**src/rtl/fir_pkg.sv**
```systemverilog
// Shared constants and FSM encoding for the multi-channel FIR scheduler.
// Used by fir_ch_scheduler and fir_rr_arbiter.
package fir_pkg;

   localparam int DEF_WIDTH    = 16;
   localparam int DEF_NUM_TAPS = 4;
   localparam int DEF_NUM_CH   = 4;

   // Headroom bits above WIDTH so the tap sum never wraps
   localparam int ACC_GUARD   = 2;
   // Final normalising arithmetic right shift
   localparam int FINAL_SHIFT = 2;

   typedef enum logic [1:0] {
      IDLE,
      MAC,
      DONE
   } state_t;

endpackage

```
**src/rtl/fir_rr_arbiter.sv**
```systemverilog
// Combinational round-robin arbiter: first requester at or above ptr,
// wrapping; one-hot grant plus binary index.
module fir_rr_arbiter #(
   parameter int N     = 4,
   parameter int IDX_W = 2
) (
   input  logic [N-1:0]     req,
   input  logic [IDX_W-1:0] ptr,
   output logic [N-1:0]     grant,
   output logic [IDX_W-1:0] idx,
   output logic             any
);

   // Scan from the pointer upward and stop at the first request
   always_comb begin
      logic [IDX_W-1:0] c;
      c     = '0;
      grant = '0;
      idx   = '0;
      any   = 1'b0;
      for (int i = 0; i < N; i++) begin
         c = IDX_W'((int'(ptr) + i) % N);
         if (!any && req[c]) begin
            any      = 1'b1;
            grant[c] = 1'b1;
            idx      = c;
         end
      end
   end

endmodule

```
**src/rtl/fir_ch_scheduler.sv**
```systemverilog
// Time-multiplexed FIR controller: one shift-and-add tap per cycle shared
// by NUM_CH channels. Define FIR_BYPASS_EN to add the bypass input.
module fir_ch_scheduler
   import fir_pkg::*;
#(
   parameter int WIDTH    = DEF_WIDTH,
   parameter int NUM_TAPS = DEF_NUM_TAPS,
   parameter int NUM_CH   = DEF_NUM_CH,
   parameter int CH_W     = $clog2(DEF_NUM_CH)
) (
   input  logic                    clk,
   input  logic                    arst_n,
`ifdef FIR_BYPASS_EN
   input  logic                    bypass,
`endif
   input  logic [NUM_CH-1:0]       in_valid,
   input  logic [NUM_CH*WIDTH-1:0] in_data,
   output logic [NUM_CH-1:0]       in_ready,
   output logic                    out_valid,
   output logic [WIDTH-1:0]        out_data,
   output logic [CH_W-1:0]         out_ch,
   input  logic                    out_ready,
   output logic                    busy
);

   localparam int ACC_W = WIDTH + ACC_GUARD;
   localparam int TAP_W = (NUM_TAPS > 1) ? $clog2(NUM_TAPS) : 1;

   state_t state, state_nx;

   logic [NUM_CH-1:0]       grant;
   logic [CH_W-1:0]         gnt_idx;
   logic                    gnt_any;
   logic                    accept;
   logic                    skip;
   logic                    last_tap;
   logic                    shift_en;
   logic [CH_W-1:0]         shift_ch;
   logic signed [WIDTH-1:0] shift_val;
   logic signed [WIDTH-1:0] in_smp;
   logic signed [WIDTH-1:0] opnd;
   logic signed [WIDTH-1:0] scaled;
   logic signed [ACC_W-1:0] term;

   logic [CH_W-1:0]         ptr;
   logic [CH_W-1:0]         ch_q;
   logic signed [WIDTH-1:0] smp_q;
   logic signed [ACC_W-1:0] acc;
   logic [TAP_W-1:0]        tap;
   logic signed [WIDTH-1:0] hist [NUM_CH][NUM_TAPS-1];

   fir_rr_arbiter #(
      .N     (NUM_CH),
      .IDX_W (CH_W)
   ) u_arb (
      .req   (in_valid),
      .ptr   (ptr),
      .grant (grant),
      .idx   (gnt_idx),
      .any   (gnt_any)
   );

`ifdef FIR_BYPASS_EN
   assign skip = bypass;
`else
   assign skip = 1'b0;
`endif

   assign accept   = (state == IDLE) && gnt_any;
   assign last_tap = (tap == TAP_W'(NUM_TAPS - 1));
   assign in_smp   = in_data[gnt_idx*WIDTH +: WIDTH];

   // History shifts as the result enters DONE (from MAC, or directly on bypass)
   assign shift_en  = ((state == MAC) && last_tap) || (accept && skip);
   assign shift_ch  = (state == IDLE) ? gnt_idx : ch_q;
   assign shift_val = (state == IDLE) ? in_smp : smp_q;

   assign out_valid = (state == DONE);
   assign out_data  = acc[FINAL_SHIFT +: WIDTH];
   assign out_ch    = ch_q;
   assign busy      = (state != IDLE);

   // Tap operand: new sample for tap 0, older history for later taps
   always_comb begin
      opnd = smp_q;
      for (int k = 1; k < NUM_TAPS; k++) begin
         if (tap == TAP_W'(k)) opnd = hist[ch_q][k-1];
      end
      scaled = opnd >>> tap;
      term   = {{ACC_GUARD{scaled[WIDTH-1]}}, scaled};
   end

   // State register
   always_ff @(posedge clk or negedge arst_n) begin
      if (!arst_n) state <= IDLE;
      else         state <= state_nx;
   end

   // Next state and handshake towards the sources
   always_comb begin
      state_nx = state;
      in_ready = '0;
      unique case (state)
         IDLE: begin
            in_ready = grant;
            if (gnt_any) state_nx = skip ? DONE : MAC;
         end
         MAC:  if (last_tap) state_nx = DONE;
         DONE: if (out_ready) state_nx = IDLE;
         default: state_nx = IDLE;
      endcase
   end

   // Accept latch, round-robin pointer and tap accumulation
   always_ff @(posedge clk or negedge arst_n) begin
      if (!arst_n) begin
         ptr   <= '0;
         ch_q  <= '0;
         smp_q <= '0;
         acc   <= '0;
         tap   <= '0;
      end else if (accept) begin
         ptr   <= CH_W'((int'(gnt_idx) + 1) % NUM_CH);
         ch_q  <= gnt_idx;
         smp_q <= in_smp;
         acc   <= skip ? ({{ACC_GUARD{in_smp[WIDTH-1]}}, in_smp} <<< FINAL_SHIFT)
                       : '0;
         tap   <= '0;
      end else if (state == MAC) begin
         acc <= acc + term;
         tap <= tap + 1'b1;
      end
   end

   // Per-channel sample history; only the served channel moves
   always_ff @(posedge clk or negedge arst_n) begin
      if (!arst_n) begin
         for (int c = 0; c < NUM_CH; c++)
            for (int k = 0; k < NUM_TAPS-1; k++)
               hist[c][k] <= '0;
      end else if (shift_en) begin
         for (int k = NUM_TAPS-2; k >= 1; k--)
            hist[shift_ch][k] <= hist[shift_ch][k-1];
         hist[shift_ch][0] <= shift_val;
      end
   end

endmodule

```
**config.mk**
```make
export PLATFORM = asap7
export DESIGN_NAME = fir_ch_scheduler
export DESIGN_NICKNAME = d
export VERILOG_FILES = /design/src/rtl/fir_pkg.sv /design/src/rtl/fir_rr_arbiter.sv /design/src/rtl/fir_ch_scheduler.sv
export SDC_FILE = /design/constraint.sdc
export NUM_CORES = 1
export LEC_CHECK = 0
export BUFFER_PORTS_ARGS = -buffer_cell BUFx2_ASAP7_75t_R
export CORE_ASPECT_RATIO = 2
export CORE_UTILIZATION = 25
export CORNER = WC
export CTS_CLUSTER_SIZE = 30
export DETAILED_ROUTE_END_ITERATION = 7
export HOLD_SLACK_MARGIN = 10.0
export MAX_ROUTING_LAYER = M5
export PLACE_DENSITY = 0.51
export SETUP_SLACK_MARGIN = 10.0
export SLEW_MARGIN = 20
export SYNTH_ARGS = -nofsm -noshare
export SYNTH_HDL_FRONTEND = slang
export SYNTH_SLANG_ARGS = --single-unit
export TNS_END_PERCENT = 20
```
**constraint.sdc**
```tcl
# times in ps, capacitances in fF
create_clock -name clk -period 755 [get_ports clk]
set_input_delay 113.25 -clock clk [delete_from_list [all_inputs] [get_ports clk]]
set_output_delay 113.25 -clock clk [all_outputs]
set_load 0.5 [all_outputs]
```
==> results of run 1 <==
registers in the layout, indices dropped and copies added, names as in the netlist:
name / cells
hist: 168
smp_q: 16
state: 2
ptr: 2
out_ch: 2
acc: 18
tap: 2
layout make-up:
type	count	area (um^2)	area share
multi-input combinational	1165	116	0.469
tie	210	9.19	0.0371
clock inverter	3	0.525	0.00212
timing repair buffer	281	24.5	0.0989
clock buffer	18	4.56	0.0185
sequential	210	79.6	0.322
tap	302	8.81	0.0356
inverter	90	4.08	0.0165
logic make-up after synthesis:
group / after synthesis / share of synthesized area
DFF: 210 / 0.379
other: 1 / 0.000208
and+or+nand+nor: 567 / 0.239
AOI/OAI and AO/OA: 570 / 0.291
buffers and inverters: 227 / 0.0692
xor gates and xnor gates: 21 / 0.0160
adders and majority gates: 7 / 0.00472
what timing repair did:
item,CTS,global route
gates resized for setup,36,18
cloned,4,1
hold buffers,1,0
hold endpoints to repair,10,0
pin swaps,18,29
setup buffers,8,3
setup endpoints to repair,10,10
per-stage QoR:
step,cells,setup WS (ps),cell area (um^2),util,TNS (ps)
after floorplan,1812,-29.6,219,-,-85.8
after global placement,2241,-44.4,239,0.287,-271
after detailed placement,2241,-59.7,239,0.287,-387
after CTS,2275,-33.1,246,0.296,-191
after global routing,2279,-50.0,247,0.297,-317
final,2279,-30.0,247,0.297,-164
path summary, 6_finish.rpt:
check / start / endpoint / cells after the start
max reg2reg: out_ch[0] / acc[15] / 18
min in group clk: out_ready / state[1] / 3
min reg2reg: hist[4] / hist[4] / 2
max: out_ch[0] / acc[15] / 18
max in group asynchronous: arst_n / hist[31] / 3
min: arst_n / hist[164] / 2
cells in the mapped netlist (2+ instances only):
cell,n
BUFx2,121
AOI22x1,8
XNOR2x2,17
OR3x1,44
OA211x2,82
OA21x2,216
AND3x1,27
OAI21x1,33
AO32x1,3
OA22x2,2
NOR3x1,2
AND2x2,133
AND4x1,5
DFFASRHQNx1,210
NAND3x1,2
OA31x2,4
NAND2x1,277
OR4x1,10
XOR2x2,4
OAI22x1,4
AO21x1,144
INVx2,3
AOI211x1,4
AO221x1,16
NOR2x1,46
AOI21x1,43
INVx1,87
OR2x2,18
AO22x1,4
BUFx6f,5
AOI221x1,2
BUFx3,10
MAJx2,6
metal layers:
metal	track usage	wire (um)	part of all wire	up-vias
M7	-	0	0	-
M6	-	0	0	0
M5	0.0133	115	0.019	0
M4	0.00597	219	0.037	73
M3	0.184	3590	0.61	594
M2	0.138	1980	0.34	9217
M1	-	-	-	5959
critical path: stages (launching register included):
cell         delay [ps]
DFFASRHQNx1          94
BUFx6f               44
BUFx12f              34
BUFx12f              28
BUFx6f               25
AND2x4               26
AO21x1               33
OA22x2               40
OA211x2              64
AO21x1               44
XNOR2x2              50
AND3x1               37
OA31x2               47
OA211x2              52
BUFx6f               31
OAI21x1              18
BUFx3                33
NAND2x1              16
AO22x1               36
==> results.ini, run 1 <==
[worst_setup_path]
path_class = reg -> reg
r2r_slack_ps = -30
cp_max_fo = 6
crit_arrival_ps = 873
cp_data_required_time_ps = 843
crit_path_end_kind = flip-flop
cp-start-kind = flip-flop

[floorplanning]
io_pins = 95
die_area_um2 = 967
die_h_um = 43.0
dieWidth_um = 22.5
core-area_um2 = 832
initial_core_util = 0.252
placementRows = 151

[route]
wl_um = 5910
drtIter0Drc = 343
ant_nets = 0
drt-pass1-iter-count = 4
viasPerCell = 6.95
wl_per_cell_um = 2.59
vias = 15800
drcViolationCount = 0

[clocking]
cts_tree = built
clk_latency_ps = 119
clk_path_buf_depth = 3
cts_sinks = 210
root_buffer = BUFx8
cts_inserted_buffers = 13
htree_levels = 1
clkTransAtPathRegs_ps = 24

[run]
drv_cap = 0

[global_route]
grt_pass1_wl_um = 8710
grt_pass1_vias = 14600
grt.total_usage = 0.0941
grt-ovfl-total = 0
grt_start_max_net_pins = 62

[final_layout]
final_common_cell = NAND2x1
syn_to_final_growth_pct = 17.8
final_nets = 2043
diodes = 0
nFillCells = 3884
final_cell_mix = NAND2x1, OA21x2, BUFx2
layout-drive-gt1-share = 0.404

[run_status]
status = finished with violations
violations = setup timing

[place]
gp_congestion = 0.661
hpwlAfterDp_um = 4490
portBuffers = 94

[sta]
rsz0062_at_grt = true
relSlewSlack = 0.284
max_freq_ghz = 1.27
hold_ws_ps = 22.4
period_share = 1.04
final-setup-viol-count = 9
finalWorstPathRequiredPeriod_ps = 785
slew_viol_final = 0
setup_ws_ps = -30.0
clock_skew_ps = 10.9
tightest_slew_ps = 229
hold_violations = 0

[logic_synthesis]
ys.flop_type = DFFASRHQNx1
synthArstFlopShare = 1.00
synth_area_leaders = DFFASRHQNx1, NAND2x1, OA21x2
yosysSeqAreaShare = 0.379
yosys.area.top_type = DFFASRHQNx1
synth_cell_types = 44
synth.avg_cell_area_um2 = 0.131
synthCells = 1603
synthDominantCellAreaShare = 0.379
synthesis.area_um2 = 210
yosys_warnings = 1
synth-seq-cells = 210

[min_path]
min_path_type = in -> async

Power of run 1 is left out: the tool's default activity adds up to more than one toggle a clock period on the data nets, which glitch-free logic cannot reach.
==> run 2, diff against run 1 <==
- ABC_AREA: unset -> 1
- RECOVER_POWER: unset -> 100
==> run 2 against run 1 <==
Against the previous run: cell count grew 11%; critical path type is now reg -> out; clock-buffer cell count did not move; sequential share of layout area down 2.9 points; routed wire length grew 5.3%; cell area rose by 9.9%; utilization grew 0.084 points; register-to-register slack gained 54 ps; largest cell class unchanged; the flow finishes with violations (slew limit).
==> results.ini, run 2 <==
[min_path]
min_path_type = in -> reg
holdCritStartpoint = out_ready

[sta]
tightest_slew_ps = 498
relSlewSlack = -0.558
finalWorstPathRequiredPeriod_ps = 734
rsz0062_at_grt = true
hold_violations = 0
period_share = 0.972
slew_viol_final = 113
max_freq_ghz = 1.36
clock_skew_ps = 8.86
final-setup-viol-count = 0

[clocking]
root_buffer = BUFx16f
cts_inserted_buffers = 13
clk_path_buf_depth = 3
htree_levels = 1
cts_tree = built
cts_sinks = 210
clk_latency_ps = 101
clkTransAtPathRegs_ps = 22

[place]
gp_congestion = 0.627
hpwlAfterDp_um = 4700
portBuffers = 94

[final_layout]
top_register = hist
final_nets = 2282
largest_reg_flops = 168
final_common_cell = NOR2x1
fin_util = 0.298
reg_top3 = hist: 168 flops, acc: 18 flops, smp_q: 16 flops
final_cell_mix = NOR2x1, AOI21x1, INVx1
nFillCells = 4211
layout-drive-gt1-share = 0.232
diodes = 0
syn_to_final_growth_pct = 18.2

[run]
drv_cap = 0

[worst_setup_path]
path_class = reg -> out
path_depth = 13
r2r_cells = 16
cp_data_required_time_ps = 642
path_cells = BUFx6f -> XNOR2x2 -> NOR2x1 -> AO21x2 -> NOR2x2 -> AND2x4 -> AOI21x1 -> NOR2x2 -> BUFx12f -> INVx1 -> BUFx6f -> AND2x2 -> BUFx2
critical_path.max_stage_delay_ps = 103
slowest_stage = DFFASRHQNx1
cp-start-kind = flip-flop
crit_family = simple AND/OR/NAND/NOR gates
crit_arrival_ps = 621
crit_path_end_kind = output pin
r2r_slack_ps = 23
path_buf_inv = 5
crit_end = in_ready[2]
reg2reg_from = ptr[0]
r2r-end = hist[43]
cp-startpoint = ptr[0]
cp_max_fo = 9

[logic_synthesis]
synth.most_common_cell = NOR2x1
synthArstFlopShare = 1.00
synth-seq-cells = 210
synthDominantCellAreaShare = 0.346
ys.flop_type = DFFASRHQNx1
synth_area_leaders = DFFASRHQNx1, AOI21x1, NOR2x1
netlist_top_cells_count = NOR2x1, AOI21x1, INVx1
synth_cell_types = 38
yosys.area.top_type = DFFASRHQNx1
yosys_warnings = 1
yosysSeqAreaShare = 0.346
synth.avg_cell_area_um2 = 0.126
synthesis.area_um2 = 230
synthCells = 1828

[route]
wl_m4_um = 267
wl_um = 6220
wl_m3_um = 3710
drt-pass1-iter-count = 4
highest_layer = M5
wl_m2_um = 2150
vias = 16700
ant_nets = 0
drcViolationCount = 0
drtIter0Drc = 187
wl_per_cell_um = 2.46
viasPerCell = 6.61

[global_route]
grt.total_usage = 0.0911
grt_start_max_net_pins = 67
grt_pass1_vias = 15800
grt-ovfl-total = 0
grt_pass1_wl_um = 9200

[floorplanning]
placementRows = 158
core-area_um2 = 912
die_h_um = 44.9
dieWidth_um = 23.4
io_pins = 95
die_area_um2 = 1050
initial_core_util = 0.252

[run_status]
status = finished with violations
violations = slew limit

-- run 2: worst min-delay path by stage --
stage          endpoint  slack, ps  cells past startpoint
2_1_floorplan  hist[12]         77                      1
3_3_place_gp   hist[12]         82                      1
6_report       state[1]         52                      3
3_5_place_dp   hist[60]         83                      1
4_1_cts        hist[99]         29                      1
5_1_grt        state[1]         48                      3
-- run 2: per-stage QoR --
stage / instance area, um^2 / TNS, ps / setup slack, ps / cells / hold WS [ps]
final: 272 / 0 / 21.0 / 2532 / 52.3
after CTS: 267 / 0 / 3.19 / 2502 / 29.1
after detailed placement: 259 / -215 / -19.5 / 2471 / 82.5
after global placement: 259 / -146 / -15.3 / 2471 / 81.7
after global routing: 272 / 0 / 1.05 / 2532 / 48.1
after floorplan: 239 / 0 / 10.4 / 2037 / 77.4
-- run 2: timing repair --
item                                    in CTS  in global routing
pin swaps                                    1                 40
endpoints found under the setup margin      52                163
hold endpoints to repair                     0                  0
gates resized for setup                     31                 73
cloned                                       4                  4
hold buffers                                 0                  0
setup buffers                                6                 26
-- run 2: cell type report --
type	count	area, um^2	share of cell area
Multi-Input combinational cell	1221	128	0.470
Sequential cell	210	79.6	0.293
Timing Repair Buffer	295	28.1	0.103
Inverter	259	11.6	0.0427
Tap cell	316	9.21	0.0339
Tie cell	210	9.19	0.0338
Clock buffer	18	5.93	0.0218
Clock inverter	3	0.481	0.00177
-- run 2: layer usage --
metal  up-vias  GRT usage
M1        6434          -
M2        9702      0.139
M3         560      0.175
M4          53    0.00809
M5           0    0.00973
M6           0          -
M7           -          -
-- run 2: kinds of logic (layout without fill, tap and decap cells) --
family	count (synthesis)	count (layout)	synth area share
flops	210	210	0.346
fa+ha+maj	1	1	0.000888
simple gates	581	581	0.229
other cells	1	210	0.000190
buf+inv	397	575	0.102
xor+xnor	18	18	0.0126
compound gates	620	621	0.310
-- run 2: worst min-delay path: cells and delay by family --
family	cells	cell delay (ps)
compound gates	1	30
buf+inv	2	29
Power of run 2 is left out for the same reason.
==> run 3, diff against run 2 <==
- CTS_BUF_LIST: unset -> BUFx16f_ASAP7_75t_R
- GPL_TIMING_DRIVEN: unset -> 0
- SKIP_LAST_GASP: unset -> 1
==> run 3 against run 2 <==
Against the previous run: the flow finishes with violations (slew limit, setup timing); register-to-register slack got worse by 29 ps; clock skew grew 0.82 ps; highest routed layer unchanged; cell count is 0.20% higher.
==> results.ini, run 3 (same netlist as run 2, synthesis figures left out) <==
[worst_setup_path]
crit_family = buffers and inverters
path_cells = BUFx6f -> BUFx12f -> BUFx6f -> BUFx4f -> NAND2x1 -> AO221x1 -> OAI21x1 -> AOI21x1 -> INVx1 -> NAND2x1 -> FAx1 -> BUFx3 -> NAND3x2 -> AOI21x1 -> NOR2x1 -> OAI21x1 -> AND2x2 -> OAI21x1
crit_arrival_ps = 828
r2r_cells = 18
r2r-end = acc[16]
critical_path.max_stage_delay_ps = 94
cp_data_required_time_ps = 823
cp-start-kind = flip-flop
cp_max_fo = 11
slowest_stage = DFFASRHQNx1
path_class = reg -> reg
reg2reg_from = out_ch[0]
r2r_slack_ps = -5
crit_path_end_kind = flip-flop
path_buf_inv = 6
cp_common_cell = OAI21x1

[sta]
slew_viol_final = 132
hold_violations = 0
fin_tns_setup_ps = -9.89
finalWorstPathRequiredPeriod_ps = 760
max_freq_ghz = 1.32
clock_skew_ps = 9.68
setup_ws_ps = -5.14
final-setup-viol-count = 2
relSlewSlack = -0.269
rsz0062_at_grt = true
period_share = 1.01
tightest_slew_ps = 406

[min_path]
min_delay_path_depth = 3
holdPathEnd = state[1]
min_path_type = in -> reg
holdCritStartpoint = out_ready

[clocking]
clkTransAtPathRegs_ps = 22
clk_path_buf_depth = 3
cts_sinks = 210
htree_levels = 1
root_buffer = BUFx16f
clk_latency_ps = 100
cts_inserted_buffers = 14
cts_tree = built

[floorplanning]
io_pins = 95
dieWidth_um = 23.4
placementRows = 158
core-area_um2 = 912
die_h_um = 44.9
die_area_um2 = 1050
initial_core_util = 0.252

[global_route]
grt-ovfl-total = 0
gr-usage-m2 = 0.147
grt_util_m3 = 0.229
grt_pass1_vias = 16400
grt.total_usage = 0.115
m4_usage = 0.00885
grt_start_max_net_pins = 56
grt.busiest_layer = M3
grt_pass1_wl_um = 10900

[route]
ant_nets = 0
wl_um = 7830
viasPerCell = 7.03
drtIter0Drc = 270
drcViolationCount = 0
drt-pass1-iter-count = 4
vias = 17800
wl_per_cell_um = 3.09

[final_layout]
largest_reg_flops = 168
syn_to_final_growth_pct = 18.6
layout-drive-gt1-share = 0.236
top_register = hist
nFillCells = 4289
final_nets = 2287
multiInputGateArea_um2 = 128
reg_top3 = hist: 168 flops, acc: 18 flops, smp_q: 16 flops
regArea_um2 = 79.6
final_common_cell = NOR2x1
diodes = 0
final_cell_mix = NOR2x1, AOI21x1, INVx1

[place]
hpwlAfterDp_um = 6300
gp_congestion = 0.710
portBuffers = 94

[run_status]
status = finished with violations
violations = slew limit, setup timing

[run]
drv_cap = 0

-- run 3: final cells by class --
cell class / count / area share
Buffer: 136 / 0.0613
Clock buffer: 15 / 0.0176
Clock inverter: 7 / 0.00305
Inverter: 259 / 0.0429
Multi-Input combinational cell: 1220 / 0.469
Sequential cell: 210 / 0.292
Tap cell: 316 / 0.0338
Tie cell: 210 / 0.0337
Timing Repair Buffer: 164 / 0.0467
-- run 3: metrics by stage --
| stage | utilization | std cells | worst slack [ps] | cell area (um^2) | hold slack, ps |
|---|---|---|---|---|---|
| 2_1_floorplan | - | 2037 | 10.4 | 239 | 77.4 |
| 3_3_place_gp | 0.280 | 2447 | -198 | 255 | 81.1 |
| 3_5_place_dp | 0.282 | 2451 | -206 | 257 | 82.5 |
| 4_1_cts | 0.298 | 2519 | -5.80 | 272 | 33.9 |
| 5_1_grt | 0.299 | 2537 | -28.6 | 273 | 47.2 |
| 6_report | 0.299 | 2537 | -5.14 | 273 | 50.2 |
-- run 3: worst max-delay path by stage --
stage,start,end,cells past startpoint
6_report,out_ch[0],acc[16],18
5_1_grt,out_ch[0],acc[16],20
4_1_cts,out_ch[1],acc[16],20
3_5_place_dp,out_ch[1],acc[16],19
3_3_place_gp,out_ch[1],acc[16],19
2_1_floorplan,out_ch[0],acc[16],20
-- run 3: routing by layer --
metal,vias to the layer above,wire [um]
M4,142,391
M5,0,450
M2,10300,2230
M3,921,4760
M6,0,0
M1,6441,-
M7,-,0
-- run 3: repair_timing --
| action | CTS | global route |
|---|---|---|
| endpoints found under the hold margin | 1 | 0 |
| pin swaps | 26 | 25 |
| gates cloned | 0 | 2 |
| resized for setup | 146 | 26 |
| hold buffers | 1 | 0 |
| setup buffers | 47 | 16 |
| setup endpoints to repair | 188 | 181 |
-- run 3: worst min-delay path, stage by stage --
cell	delay (ps)
BUFx2	19
INVx1	9
AO21x1	29
Power of run 3 is left out for the same reason.
